**src/rtl/request_conditioner.sv**
```systemverilog
// Conditions raw pedestrian-button and emergency-sensor inputs for a traffic-light
// controller: synchronise, debounce, sequence pedestrian requests, and police emergency requests.
module request_conditioner #(
   parameter int DEBOUNCE_CYCLES = 4,
   parameter int PED_COOLDOWN    = 10,
   parameter int EMG_HOLD        = 8,
   parameter int EMG_TIMEOUT     = 200
) (
   input  logic clk,
   input  logic reset,
   input  logic ped_button,
   input  logic emg_sensor,
   input  logic ped_green,
   output logic pedestrian_req,
   output logic emergency,
   output logic ped_wait,
   output logic emg_fault
);

   localparam logic [7:0] DB_LAST   = 8'(DEBOUNCE_CYCLES - 1);
   localparam logic [7:0] COOL_LOAD = 8'(PED_COOLDOWN);
   localparam logic [7:0] HOLD_LOAD = 8'(EMG_HOLD);
   localparam logic [7:0] TO_LAST   = 8'(EMG_TIMEOUT - 1);

   typedef enum logic [1:0] {IDLE, PENDING, SERVING, COOLDOWN} ped_state_t;

   logic [1:0] raw_in;
   logic [1:0] db_val;

   assign raw_in = {emg_sensor, ped_button};

   // Bit 0 is the pedestrian button, bit 1 the emergency sensor.
   genvar gi;
   generate
      for (gi = 0; gi < 2; gi++) begin : g_deb
         logic       s1_reg;
         logic       s2_reg;
         logic       db_reg;
         logic [7:0] cnt_reg;

         always_ff @(posedge clk or posedge reset) begin
            if (reset) begin
               s1_reg  <= 1'b0;
               s2_reg  <= 1'b0;
               db_reg  <= 1'b0;
               cnt_reg <= '0;
            end else begin
               s1_reg <= raw_in[gi];
               s2_reg <= s1_reg;
               if (s2_reg != db_reg) begin
                  if (cnt_reg == DB_LAST) begin
                     db_reg  <= s2_reg;
                     cnt_reg <= '0;
                  end else if (cnt_reg != 8'hFF) begin
                     cnt_reg <= cnt_reg + 8'd1;
                  end
               end else begin
                  cnt_reg <= '0;
               end
            end
         end

         assign db_val[gi] = db_reg;
      end
   endgenerate

   // ---------------- pedestrian path ----------------
   ped_state_t state_reg, state_next;
   logic [7:0] cool_cnt_reg, cool_cnt_next;
   logic       latch_reg, latch_next;
   logic       ped_db_prev_reg;
   logic       ped_rise;

   assign ped_rise = db_val[0] & ~ped_db_prev_reg;

   always_ff @(posedge clk or posedge reset) begin
      if (reset) begin
         state_reg       <= IDLE;
         cool_cnt_reg    <= '0;
         latch_reg       <= 1'b0;
         ped_db_prev_reg <= 1'b0;
      end else begin
         state_reg       <= state_next;
         cool_cnt_reg    <= cool_cnt_next;
         latch_reg       <= latch_next;
         ped_db_prev_reg <= db_val[0];
      end
   end

   always_comb begin
      state_next    = state_reg;
      cool_cnt_next = cool_cnt_reg;
      latch_next    = latch_reg;
      case (state_reg)
         IDLE: begin
            if (ped_rise) state_next = PENDING;
         end
         PENDING: begin
            if (ped_green) state_next = SERVING;
         end
         SERVING: begin
            if (!ped_green) begin
               state_next    = COOLDOWN;
               cool_cnt_next = COOL_LOAD;
            end
         end
         COOLDOWN: begin
            if (ped_rise) latch_next = 1'b1;
            // A press landing on the final cooldown cycle still counts.
            if (cool_cnt_reg <= 8'd1) begin
               state_next    = (latch_reg || ped_rise) ? PENDING : IDLE;
               latch_next    = 1'b0;
               cool_cnt_next = '0;
            end else begin
               cool_cnt_next = cool_cnt_reg - 8'd1;
            end
         end
         default: begin
            state_next    = IDLE;
            cool_cnt_next = '0;
            latch_next    = 1'b0;
         end
      endcase
   end

   assign pedestrian_req = (state_reg == PENDING);
   assign ped_wait       = (state_reg == PENDING) || ((state_reg == COOLDOWN) && latch_reg);

   // ---------------- emergency path ----------------
   logic       emergency_reg;
   logic       emg_fault_reg;
   logic [7:0] hold_cnt_reg;
   logic [7:0] to_cnt_reg;

   always_ff @(posedge clk or posedge reset) begin
      if (reset) begin
         emergency_reg <= 1'b0;
         emg_fault_reg <= 1'b0;
         hold_cnt_reg  <= '0;
         to_cnt_reg    <= '0;
      end else if (emg_fault_reg) begin
         emergency_reg <= 1'b0;
         to_cnt_reg    <= '0;
         if (!db_val[1]) emg_fault_reg <= 1'b0;
      end else if (emergency_reg && (to_cnt_reg == TO_LAST)) begin
         emergency_reg <= 1'b0;
         emg_fault_reg <= 1'b1;
         to_cnt_reg    <= '0;
      end else begin
         if (emergency_reg) begin
            if (to_cnt_reg != 8'hFF) to_cnt_reg <= to_cnt_reg + 8'd1;
         end else begin
            to_cnt_reg <= '0;
         end
         // Sensor high (re)arms the hold; once it drops, the hold runs down.
         if (db_val[1]) begin
            emergency_reg <= 1'b1;
            hold_cnt_reg  <= HOLD_LOAD;
         end else if (emergency_reg) begin
            if (hold_cnt_reg == 8'd0) emergency_reg <= 1'b0;
            else                      hold_cnt_reg  <= hold_cnt_reg - 8'd1;
         end
      end
   end

   assign emergency = emergency_reg;
   assign emg_fault = emg_fault_reg;

endmodule

```
**config.mk**
```make
export PLATFORM = ihp-sg13g2
export DESIGN_NAME = request_conditioner
export DESIGN_NICKNAME = d
export VERILOG_FILES = /design/src/rtl/request_conditioner.sv
export SDC_FILE = /design/constraint.sdc
export NUM_CORES = 1
export LEC_CHECK = 0
export ABC_CLOCK_PERIOD_IN_PS = 1300
export BUFFER_PORTS_ARGS = -buffer_cell sg13g2_buf_2
export CORE_MARGIN = 35
export CORE_UTILIZATION = 54
export DETAILED_ROUTE_END_ITERATION = 12
export PLACE_DENSITY = 0.74
export SLEW_MARGIN = 20
export SYNTH_ARGS = -nofsm -noshare
export SYNTH_HDL_FRONTEND = slang
export SYNTH_SLANG_ARGS = --single-unit
```
**constraint.sdc**
```tcl
create_clock -name clk -period 1.3 [get_ports clk]
set_clock_uncertainty 0.1 [all_clocks]
set_input_delay 0.195 -clock clk [delete_from_list [all_inputs] [get_ports clk]]
set_output_delay 0.195 -clock clk [all_outputs]
set_load 0.02 [all_outputs]
```
==> results of run 1 <==
[cells in the final DEF (no fill, tap or decap), types with 4 or more instances in the layout]
master / instances
sg13g2_dfrbpq_1: 49
sg13g2_nand3_1: 8
sg13g2_or2_1: 4
sg13g2_nand3b_1: 4
sg13g2_nor2b_1: 5
sg13g2_buf_4: 10
sg13g2_nand2_1: 16
sg13g2_nand2b_1: 12
sg13g2_nor2_1: 25
sg13g2_or3_1: 4
sg13g2_o21ai_1: 29
sg13g2_nor4_1: 5
sg13g2_a21oi_1: 30
sg13g2_buf_1: 15
sg13g2_buf_2: 10
sg13g2_and2_1: 9
sg13g2_inv_1: 17
sg13g2_a21o_1: 6
sg13g2_nor3_1: 10
[per-stage QoR]
stage                     hold slack (ps)  utilization  cells  worst slack, ps  cell area, um2
final                                81.7        0.617    301             82.7            4920
after global routing                 68.2        0.617    301             4.50            4920
after CTS                            72.9        0.615    299             44.2            4900
after detailed placement             84.2        0.591    284             55.3            4710
after global placement               83.9        0.591    284              122            4710
after floorplan                      83.6            -    267              213            4580
[final cells by class]
type / instances / area [um2] / area share
clock buffer: 9 / 131 / 0.0265
multi-input combinational: 194 / 1890 / 0.384
clock inverter: 4 / 21.8 / 0.00442
inverter: 14 / 78.0 / 0.0159
sequential: 52 / 2550 / 0.519
timing repair buffer: 28 / 247 / 0.0501
[per-layer routing]
metal | vias to the layer above | part of all wire | global-route usage
Metal5 | - | 0 | 0
Metal4 | 0 | 0.015 | 0
Metal3 | 18 | 0.44 | 0.0555
Metal2 | 864 | 0.54 | 0.0829
Metal1 | 1036 | - | -
[what timing repair did]
action,in CTS,in global routing
setup buffers,0,2
setup endpoints to repair,0,5
hold buffers,2,0
resized for setup,0,3
hold endpoints to repair,2,0
[worst max-delay path by stage]
stage	start	end	slack [ps]	cells past startpoint
2_1_floorplan	to_cnt_reg[4]	hold_cnt_reg[3]	210	6
3_3_place_gp	cool_cnt_reg[1]	cool_cnt_reg[4]	120	5
3_5_place_dp	cool_cnt_reg[1]	cool_cnt_reg[2]	60	5
4_1_cts	cool_cnt_reg[1]	cool_cnt_reg[2]	40	5
5_1_grt	to_cnt_reg[0]	hold_cnt_reg[6]	4	5
6_report	to_cnt_reg[7]	hold_cnt_reg[6]	80	5
[worst max-delay path, stage by stage, from the launching register on]
cell and delay, ps:
sg13g2_dfrbpq_1 230, sg13g2_nand2_2 100, sg13g2_or4_1 290, sg13g2_o21ai_1 210, sg13g2_a21oi_1 70, sg13g2_o21ai_1 90
[kinds of logic after synthesis]
family | Yosys count
xor gates and xnor gates | 5
buffers and inverters | 21
muxes | 3
AOI/OAI and AO/OA | 66
DFF | 52
and+or+nand+nor | 120
[report_power, final]
group	total, mW	switching [mW]	internal, mW
logic	1.07	0.585	0.483
registers	2.93	0.238	2.69
clock network	0.604	0.340	0.265
total	4.60	1.16	3.44
==> metrics.cfg, run 1 <==
[synthesis]
ys_warn_count=1
synth_cells=267
dominant_combinational_cell_family_by_area_after_synthesis=simple AND/OR/NAND/NOR gates
avgSynthCellArea_um2=17.2
ys_seq_area_frac=0.556
xor_xnor_portion_of_the_synthesized_cell_area=0.0158
synth_commonest_cells=52 x sg13g2_dfrbpq_1, 30 x sg13g2_a21oi_1, 29 x sg13g2_o21ai_1
synth.most_common_cell=sg13g2_dfrbpq_1
synth_area_um2=4580
synth.area.mux_share=0.0119
syn-num-nets=272
synth_top_area_frac=0.556
synth_compound_gate_area_share=0.137
synth_simple_gate_area_frac=0.248
synth_area_leader_cell=sg13g2_dfrbpq_1
synth.ff_latch_count=52
synth_cell_types=32
synth_top_flop_cell=sg13g2_dfrbpq_1
synth_top_cells_by_area=sg13g2_dfrbpq_1 56%, sg13g2_a21oi_1 5.9%, sg13g2_o21ai_1 5.7%, sg13g2_nor2_1 4.0%, sg13g2_nand2_1 2.5%

[detailed_routing]
drt_pre_antenna_iters=4
dr_wl_metal3_um=2830
dr_wl_metal4_um=93
postRouteWirelength_um=6400
detail_route.wirelength.metal2_um=3480
remaining_drc_errors=0
first_iter_violations=96
route.antenna.remaining_nets=0
viasPerCell=6.37
num_vias=1918
wl_per_cell_um=21.3

[sta]
finalWorstPathRequiredPeriod_ps=1220
timing_hold_violations_final=0
grt_setup_unrepaired=no
fanout_violations=0
max_freq_mhz=821
tns_ps=0
setup_viol=0
relSlewSlack=0.882
report.final.slew_viol_count=0
worst_slew_pin_slew_ps=295
final_min_period_over_clock_period=0.936

[global_routing]
grt_first_pass_wirelength_um=10600
number_of_global_route_vias_before_repair=1909
grt-ovfl-total=0
antenna_found_initial=0
groute.usage.overall=0.0339
grt_start_max_net_pins=9

[clocking]
insertion_delay_ps=230
cts_tree=done
worst_setup_hold_path_clk_slew_ps=50
cts.root.buffer_cell=sg13g2_buf_4
cts_max_path_buffers=2
clkSinkCount=52
cts.htree.levels=3
cts_buffers=9

[floorplanning]
die_x_um=162
io_pins=9
die_height_um=162
std_cell_rows=23
floorplan.core_area_um2=7970
well_tap_count=0
start_util=0.575
total_die_area_um2=26300

[pwr]
post-layout-total-power_mw=4.60
p_leak_nw=215
vdd_drop_max_mv=5.74
power-per-cell-area_nw_per_um2=935

[critical_path]
setup.worst_path.start_class=register
worst-path-max-fanout=6
critical_r2r_launch=to_cnt_reg[7]
path_class=reg2reg
critPathCaptureType=register
critical_path_required_ps=1310
worst-r2r-cell-count=5
reg2reg_to=hold_cnt_reg[6]
regToRegSetupSlack_ps=80
worst_ep_arrival_time_ps=1220

[run_status]
status=finished clean

[layout]
flip_flop_count_of_the_largest_register_after_layout=16
drive_above_1_share=0.110
design.final.nets=304
n_fill_cell=407
area.growth.synth_to_final_pct=7.41
antennaDiodeCount=0

[flow_run]
maxCapViolCount=0

[placed_design]
dp.final_hpwl_um=4760
io_buffers=8
routability_congestion=0.468

[worst_hold_path]
hold_path_class=in2async

No activity file was read; power rests on OpenSTA's default activity.
==> run 2: changes to the inputs <==
--- a/config.mk
+++ b/config.mk
@@ -10,7 +10,7 @@
 export CORE_MARGIN = 35
 export CORE_UTILIZATION = 54
 export DETAILED_ROUTE_END_ITERATION = 12
-export PLACE_DENSITY = 0.74
+export PLACE_DENSITY = 0.85
 export SLEW_MARGIN = 20
 export SYNTH_ARGS = -nofsm -noshare
 export SYNTH_HDL_FRONTEND = slang
==> run 2 against run 1 <==
Compared with the run above: critical path depth unchanged; sequential power about the same; first-iteration DRC count up 42%; global-route usage down 0.060 points; largest cell class unchanged; sequential cell count unchanged; largest power group unchanged; count of clock-buffer cells in the layout unchanged; highest routed layer unchanged; worst setup slack better by 21 ps; core utilization about the same; combinational power about the same.
==> metrics.cfg, run 2 (synthesis gave the netlist of run 1 again) <==
[run_status]
status=finished clean

[sta]
fanout_violations=0
grt_setup_unrepaired=no
relSlewSlack=0.872
tns_ps=0
finalWorstPathRequiredPeriod_ps=1200
worst_slew_pin_slew_ps=322
report.final.slew_viol_count=0
timing.hold.ws_ps=87.7
final_min_period_over_clock_period=0.920
timing_hold_violations_final=0
max_freq_mhz=836
setup_viol=0

[layout]
drive_above_1_share=0.0997
instances_no_fill=301
area.growth.synth_to_final_pct=7.49
most_common_cell_after_layout_fill_and_taps_aside=sg13g2_dfrbpq_1
mostFrequentLayoutCells=52 x sg13g2_dfrbpq_1, 30 x sg13g2_a21oi_1, 29 x sg13g2_o21ai_1
flip_flop_count_of_the_largest_register_after_layout=16
design.final.nets=304
antennaDiodeCount=0

[critical_path]
setup.worst_path.start_class=register
worstSetupEndpoint=hold_cnt_reg[2]
cp-startpoint=hold_cnt_reg[0]
worst-path-max-fanout=7
worst-r2r-cell-count=5
regToRegSetupSlack_ps=100
critical_r2r_launch=hold_cnt_reg[0]
path_class=reg2reg
worst_ep_arrival_time_ps=1210
reg2reg_to=hold_cnt_reg[2]
critical_path_required_ps=1310
critPathCaptureType=register

[placed_design]
dp.final_hpwl_um=4820
io_buffers=8
routability_congestion=0.459
place.detailed.instances=286

[flow_run]
maxCapViolCount=0

[global_routing]
grt_start_max_net_pins=9
grt_first_pass_wirelength_um=10600
groute.usage.overall=0.0333
grtUsagemetal2=0.0878
number_of_global_route_vias_before_repair=1895
antenna_found_initial=0
groute.layer.metal3.usage=0.0495
grt.busiest_layer=Metal2
gr-usage-metal4=0
grt-ovfl-total=0

[pwr]
switching_share=0.252
power.share.clock=0.132
power_frac_seq=0.636
power-per-cell-area_nw_per_um2=932
vdd_drop_max_mv=7.03
combPwrFrac=0.232
power.switching_mw=1.16
p_leak_nw=213
cell_internal_pwr_mw=3.43

[clocking]
cts.htree.levels=3
cts.root.buffer_cell=sg13g2_buf_4
cts_tree=done
clkSinkCount=52
cts_max_path_buffers=2
insertion_delay_ps=220
worst_setup_hold_path_clk_slew_ps=50
postCtsSetupRepairBufs=0
cts_buffers=9
cts_repair_resize_count=0

[detailed_routing]
drt_pre_antenna_iters=4
wl_per_cell_um=21.2
detail_route.wirelength.metal2_um=3640
route.antenna.remaining_nets=0
first_iter_violations=136
dr_wl_metal3_um=2590
num_vias=1965
viasPerCell=6.53
remaining_drc_errors=0
dr_wl_metal4_um=147
postRouteWirelength_um=6380

[floorplanning]
die_height_um=162
std_cell_rows=23
floorplan.core_area_um2=7970
total_die_area_um2=26300
io_pins=9
start_util=0.575
die_x_um=162
well_tap_count=0

[worst_hold_path]
hold_path_class=in2reg

==> run 2: critical path: stages, from the launching register on <==
cell and delay (ps):
sg13g2_dfrbpq_1 210, sg13g2_or3_1 230, sg13g2_nand3b_1 160, sg13g2_a21oi_1 120, sg13g2_nand2b_2 140, sg13g2_a21o_1 110
==> run 2: layout make-up <==
cell class | count | area (um2)
fillers | 419 | 3050
clock buffers | 9 | 131
flip-flops and latches | 52 | 2550
inverters | 14 | 78.0
multi-input cells | 194 | 1890
repair buffers | 28 | 256
clock inverters | 4 | 21.8
==> run 2: layer usage <==
layer / up-vias / share of wire
Metal4: 0 / 0.023
Metal3: 40 / 0.41
Metal2: 894 / 0.57
Metal5: - / 0
Metal1: 1031 / -
==> run 2: through the flow <==
step	power [mW]	utilization	instance area (um2)	setup slack [ps]
2_1_floorplan	3.72	-	4580	213
3_3_place_gp	3.96	0.595	4740	164
3_5_place_dp	4.01	0.595	4740	125
4_1_cts	4.61	0.618	4920	104
5_1_grt	4.80	0.618	4920	9.64
6_report	4.59	0.618	4920	104
==> run 2: how the worst min path moves through the flow <==
stage / end / startpoint / slack [ps] / cells after the start
after global routing: state_reg[1] / ped_green / 80 / 3
after floorplan: g_deb[0].s2_reg / g_deb[0].s1_reg / 80 / 0
final: state_reg[1] / ped_green / 90 / 3
after global placement: g_deb[0].s2_reg / g_deb[0].s1_reg / 90 / 0
after CTS: state_reg[1] / ped_green / 80 / 3
after detailed placement: g_deb[0].s2_reg / g_deb[0].s1_reg / 80 / 0
==> run 2: power by group through the flow <==
| stage | Clock, mW | Combinational (mW) | Sequential (mW) |
|---|---|---|---|
| floorplan | 0 | 0.836 | 2.89 |
| global placement | 0 | 1.02 | 2.93 |
| detailed placement | 0 | 1.06 | 2.95 |
| CTS | 0.622 | 1.07 | 2.92 |
| global route | 0.676 | 1.18 | 2.95 |
| finish | 0.603 | 1.06 | 2.92 |
==> run 2: repair_timing <==
action | CTS | global route
setup endpoints to repair | 0 | 0
endpoints found under the hold margin | 2 | 0
hold buffers | 2 | 0
==> run 3: changes to the inputs <==
--- a/config.mk
+++ b/config.mk
@@ -5,12 +5,12 @@
 export SDC_FILE = /design/constraint.sdc
 export NUM_CORES = 1
 export LEC_CHECK = 0
-export ABC_CLOCK_PERIOD_IN_PS = 1300
+export ABC_CLOCK_PERIOD_IN_PS = 1500
 export BUFFER_PORTS_ARGS = -buffer_cell sg13g2_buf_2
 export CORE_MARGIN = 35
-export CORE_UTILIZATION = 54
+export CORE_UTILIZATION = 60
 export DETAILED_ROUTE_END_ITERATION = 12
-export PLACE_DENSITY = 0.85
+export PLACE_DENSITY = 0.89
 export SLEW_MARGIN = 20
 export SYNTH_ARGS = -nofsm -noshare
 export SYNTH_HDL_FRONTEND = slang
==> constraint.sdc (replaced) <==
create_clock -name clk -period 1.5 [get_ports clk]
set_clock_uncertainty 0.1 [all_clocks]
set_input_delay 0.225 -clock clk [delete_from_list [all_inputs] [get_ports clk]]
set_output_delay 0.225 -clock clk [all_outputs]
set_load 0.02 [all_outputs]
==> run 3 against run 2 <==
Compared with the run above: non-clock buffer count fell by 5; worst setup slack improved by 77 ps; register-to-register slack improved by 80 ps; die area shrank 5.8%; clock power fell by 14%; combinational power down 16%; largest cell class unchanged; global-route usage grew 0.22 points; cell area down 0.96%; final cell count decreased by 1.7%; total power decreased by 14%; worst hold slack gained 9.0 ps; critical path type unchanged.
==> metrics.cfg, run 3 (synthesis gave the netlist of run 1 again) <==
[pwr]
power.switching_mw=0.986
vdd_drop_max_mv=5.77
power-per-cell-area_nw_per_um2=809
post-layout-total-power_mw=3.95
combPwrFrac=0.225
power.share.clock=0.132
switching_share=0.250
power_frac_seq=0.643
p_leak_nw=172
cell_internal_pwr_mw=2.96

[layout]
mostFrequentLayoutCells=52 x sg13g2_dfrbpq_1, 30 x sg13g2_a21oi_1, 29 x sg13g2_o21ai_1
design.final.nets=299
drive_above_1_share=0.0980
area.growth.synth_to_final_pct=6.46
seqCellArea_um2=2550
flip_flop_count_of_the_largest_register_after_layout=16
utilization_after_layout=0.675
most_common_cell_after_layout_fill_and_taps_aside=sg13g2_dfrbpq_1
n_fill_cell=341
multiInputGateArea_um2=1890
antennaDiodeCount=0

[critical_path]
cp_slowest_cell=sg13g2_or4_1
crit_chain=or4_1 -> o21ai_1 -> buf_1 -> nor2_1 -> o21ai_1 -> o21ai_1
path_class=reg2reg
critical_path_required_ps=1510
cp_common_cell=sg13g2_o21ai_1
critical_path_buf_inv_count=1
worst-path-max-fanout=6
setup.worst_path.start_class=register
critPathCaptureType=register
worst_ep_arrival_time_ps=1330
critical-path-top-delay-family=compound AO/OA/AOI/OAI gates
cp_max_stage_delay_ps=240

[floorplanning]
well_tap_count=0
total_die_area_um2=24800
start_util=0.634
std_cell_rows=22
die_x_um=157
die_height_um=157
io_pins=9
floorplan.core_area_um2=7220

[detailed_routing]
route.antenna.remaining_nets=0
drt_pre_antenna_iters=4
first_iter_violations=128
remaining_drc_errors=0
num_vias=1864
viasPerCell=6.30
wl_per_cell_um=20.9
postRouteWirelength_um=6180

[clocking]
cts.htree.levels=3
cts_buffers=9
cts.root.buffer_cell=sg13g2_buf_4
cts_tree=done
worst_setup_hold_path_clk_slew_ps=50
cts_max_path_buffers=2
insertion_delay_ps=230
clkSinkCount=52
postCtsSetupRepairBufs=0

[sta]
grt_setup_unrepaired=no
timing_hold_violations_final=0
tns_ps=0
finalWorstPathRequiredPeriod_ps=1320
relSlewSlack=0.841
timing.hold.ws_ps=96.7
max_freq_mhz=758
worst_slew_pin_slew_ps=398
fanout_violations=0
final_min_period_over_clock_period=0.879
report.final.slew_viol_count=0
setup_viol=0

[global_routing]
groute.usage.overall=0.0355
grt_first_pass_wirelength_um=10200
antenna_found_initial=0
grt-ovfl-total=0
number_of_global_route_vias_before_repair=1816
grt_start_max_net_pins=9

[placed_design]
dp.final_hpwl_um=4570
io_buffers=8
routability_congestion=0.466

[run_status]
status=finished clean

[flow_run]
maxCapViolCount=0

[worst_hold_path]
hold_path_class=reg2reg

run 3: changes by cell type in the layout (fill, tap and decap cells not counted), sizes merged:
cell  change
buf       -5
run 3: final cells by class:
| class | count | area share |
|---|---|---|
| clock inverters | 4 | 0.00446 |
| multi-input cells | 194 | 0.388 |
| clock buffers | 9 | 0.0268 |
| flip-flops and latches | 52 | 0.522 |
| inverters | 14 | 0.0156 |
| repair buffers | 23 | 0.0432 |
run 3: layer usage:
layer	up-vias	wire (um)	track usage
Metal3	34	2440	0.0516
Metal4	0	188	0
Metal1	1024	-	-
Metal5	-	0	0
Metal2	806	3550	0.0952
run 3: path summary, 6_finish.rpt:
kind | startpoint | end | slack [ps] | depth (start not counted)
hold reg to reg | g_deb[0].s1_reg | g_deb[0].s2_reg | 100 | 0
setup / recovery | cool_cnt_reg[5] | cool_cnt_reg[5] | 180 | 6
min in group asynchronous | reset | g_deb[1].cnt_reg[0] | 220 | 2
hold / removal | g_deb[0].s1_reg | g_deb[0].s2_reg | 100 | 0
max in group asynchronous | reset | cool_cnt_reg[2] | 720 | 4
setup reg to reg | cool_cnt_reg[5] | cool_cnt_reg[5] | 180 | 6
run 3: timing repair:
item	4_1_cts	5_1_grt
hold endpoints to repair	2	0
hold buffers	2	0
gates resized for setup	0	0
run 3: metrics by stage:
step	area, um2	setup slack, ps	std cells
floorplan	4580	57.0	267
global placement	4690	298	281
detailed placement	4690	204	281
CTS	4880	190	296
global route	4880	97.5	296
finish	4880	181	296
run 3: power groups by stage:
stage               clock network, mW  registers [mW]  logic [mW]
finish                          0.520            2.54       0.887
global route                    0.576            2.57        1.00
CTS                             0.532            2.54       0.896
detailed placement                  0            2.56       0.885
global placement                    0            2.54       0.857
floorplan                           0            2.51       0.724
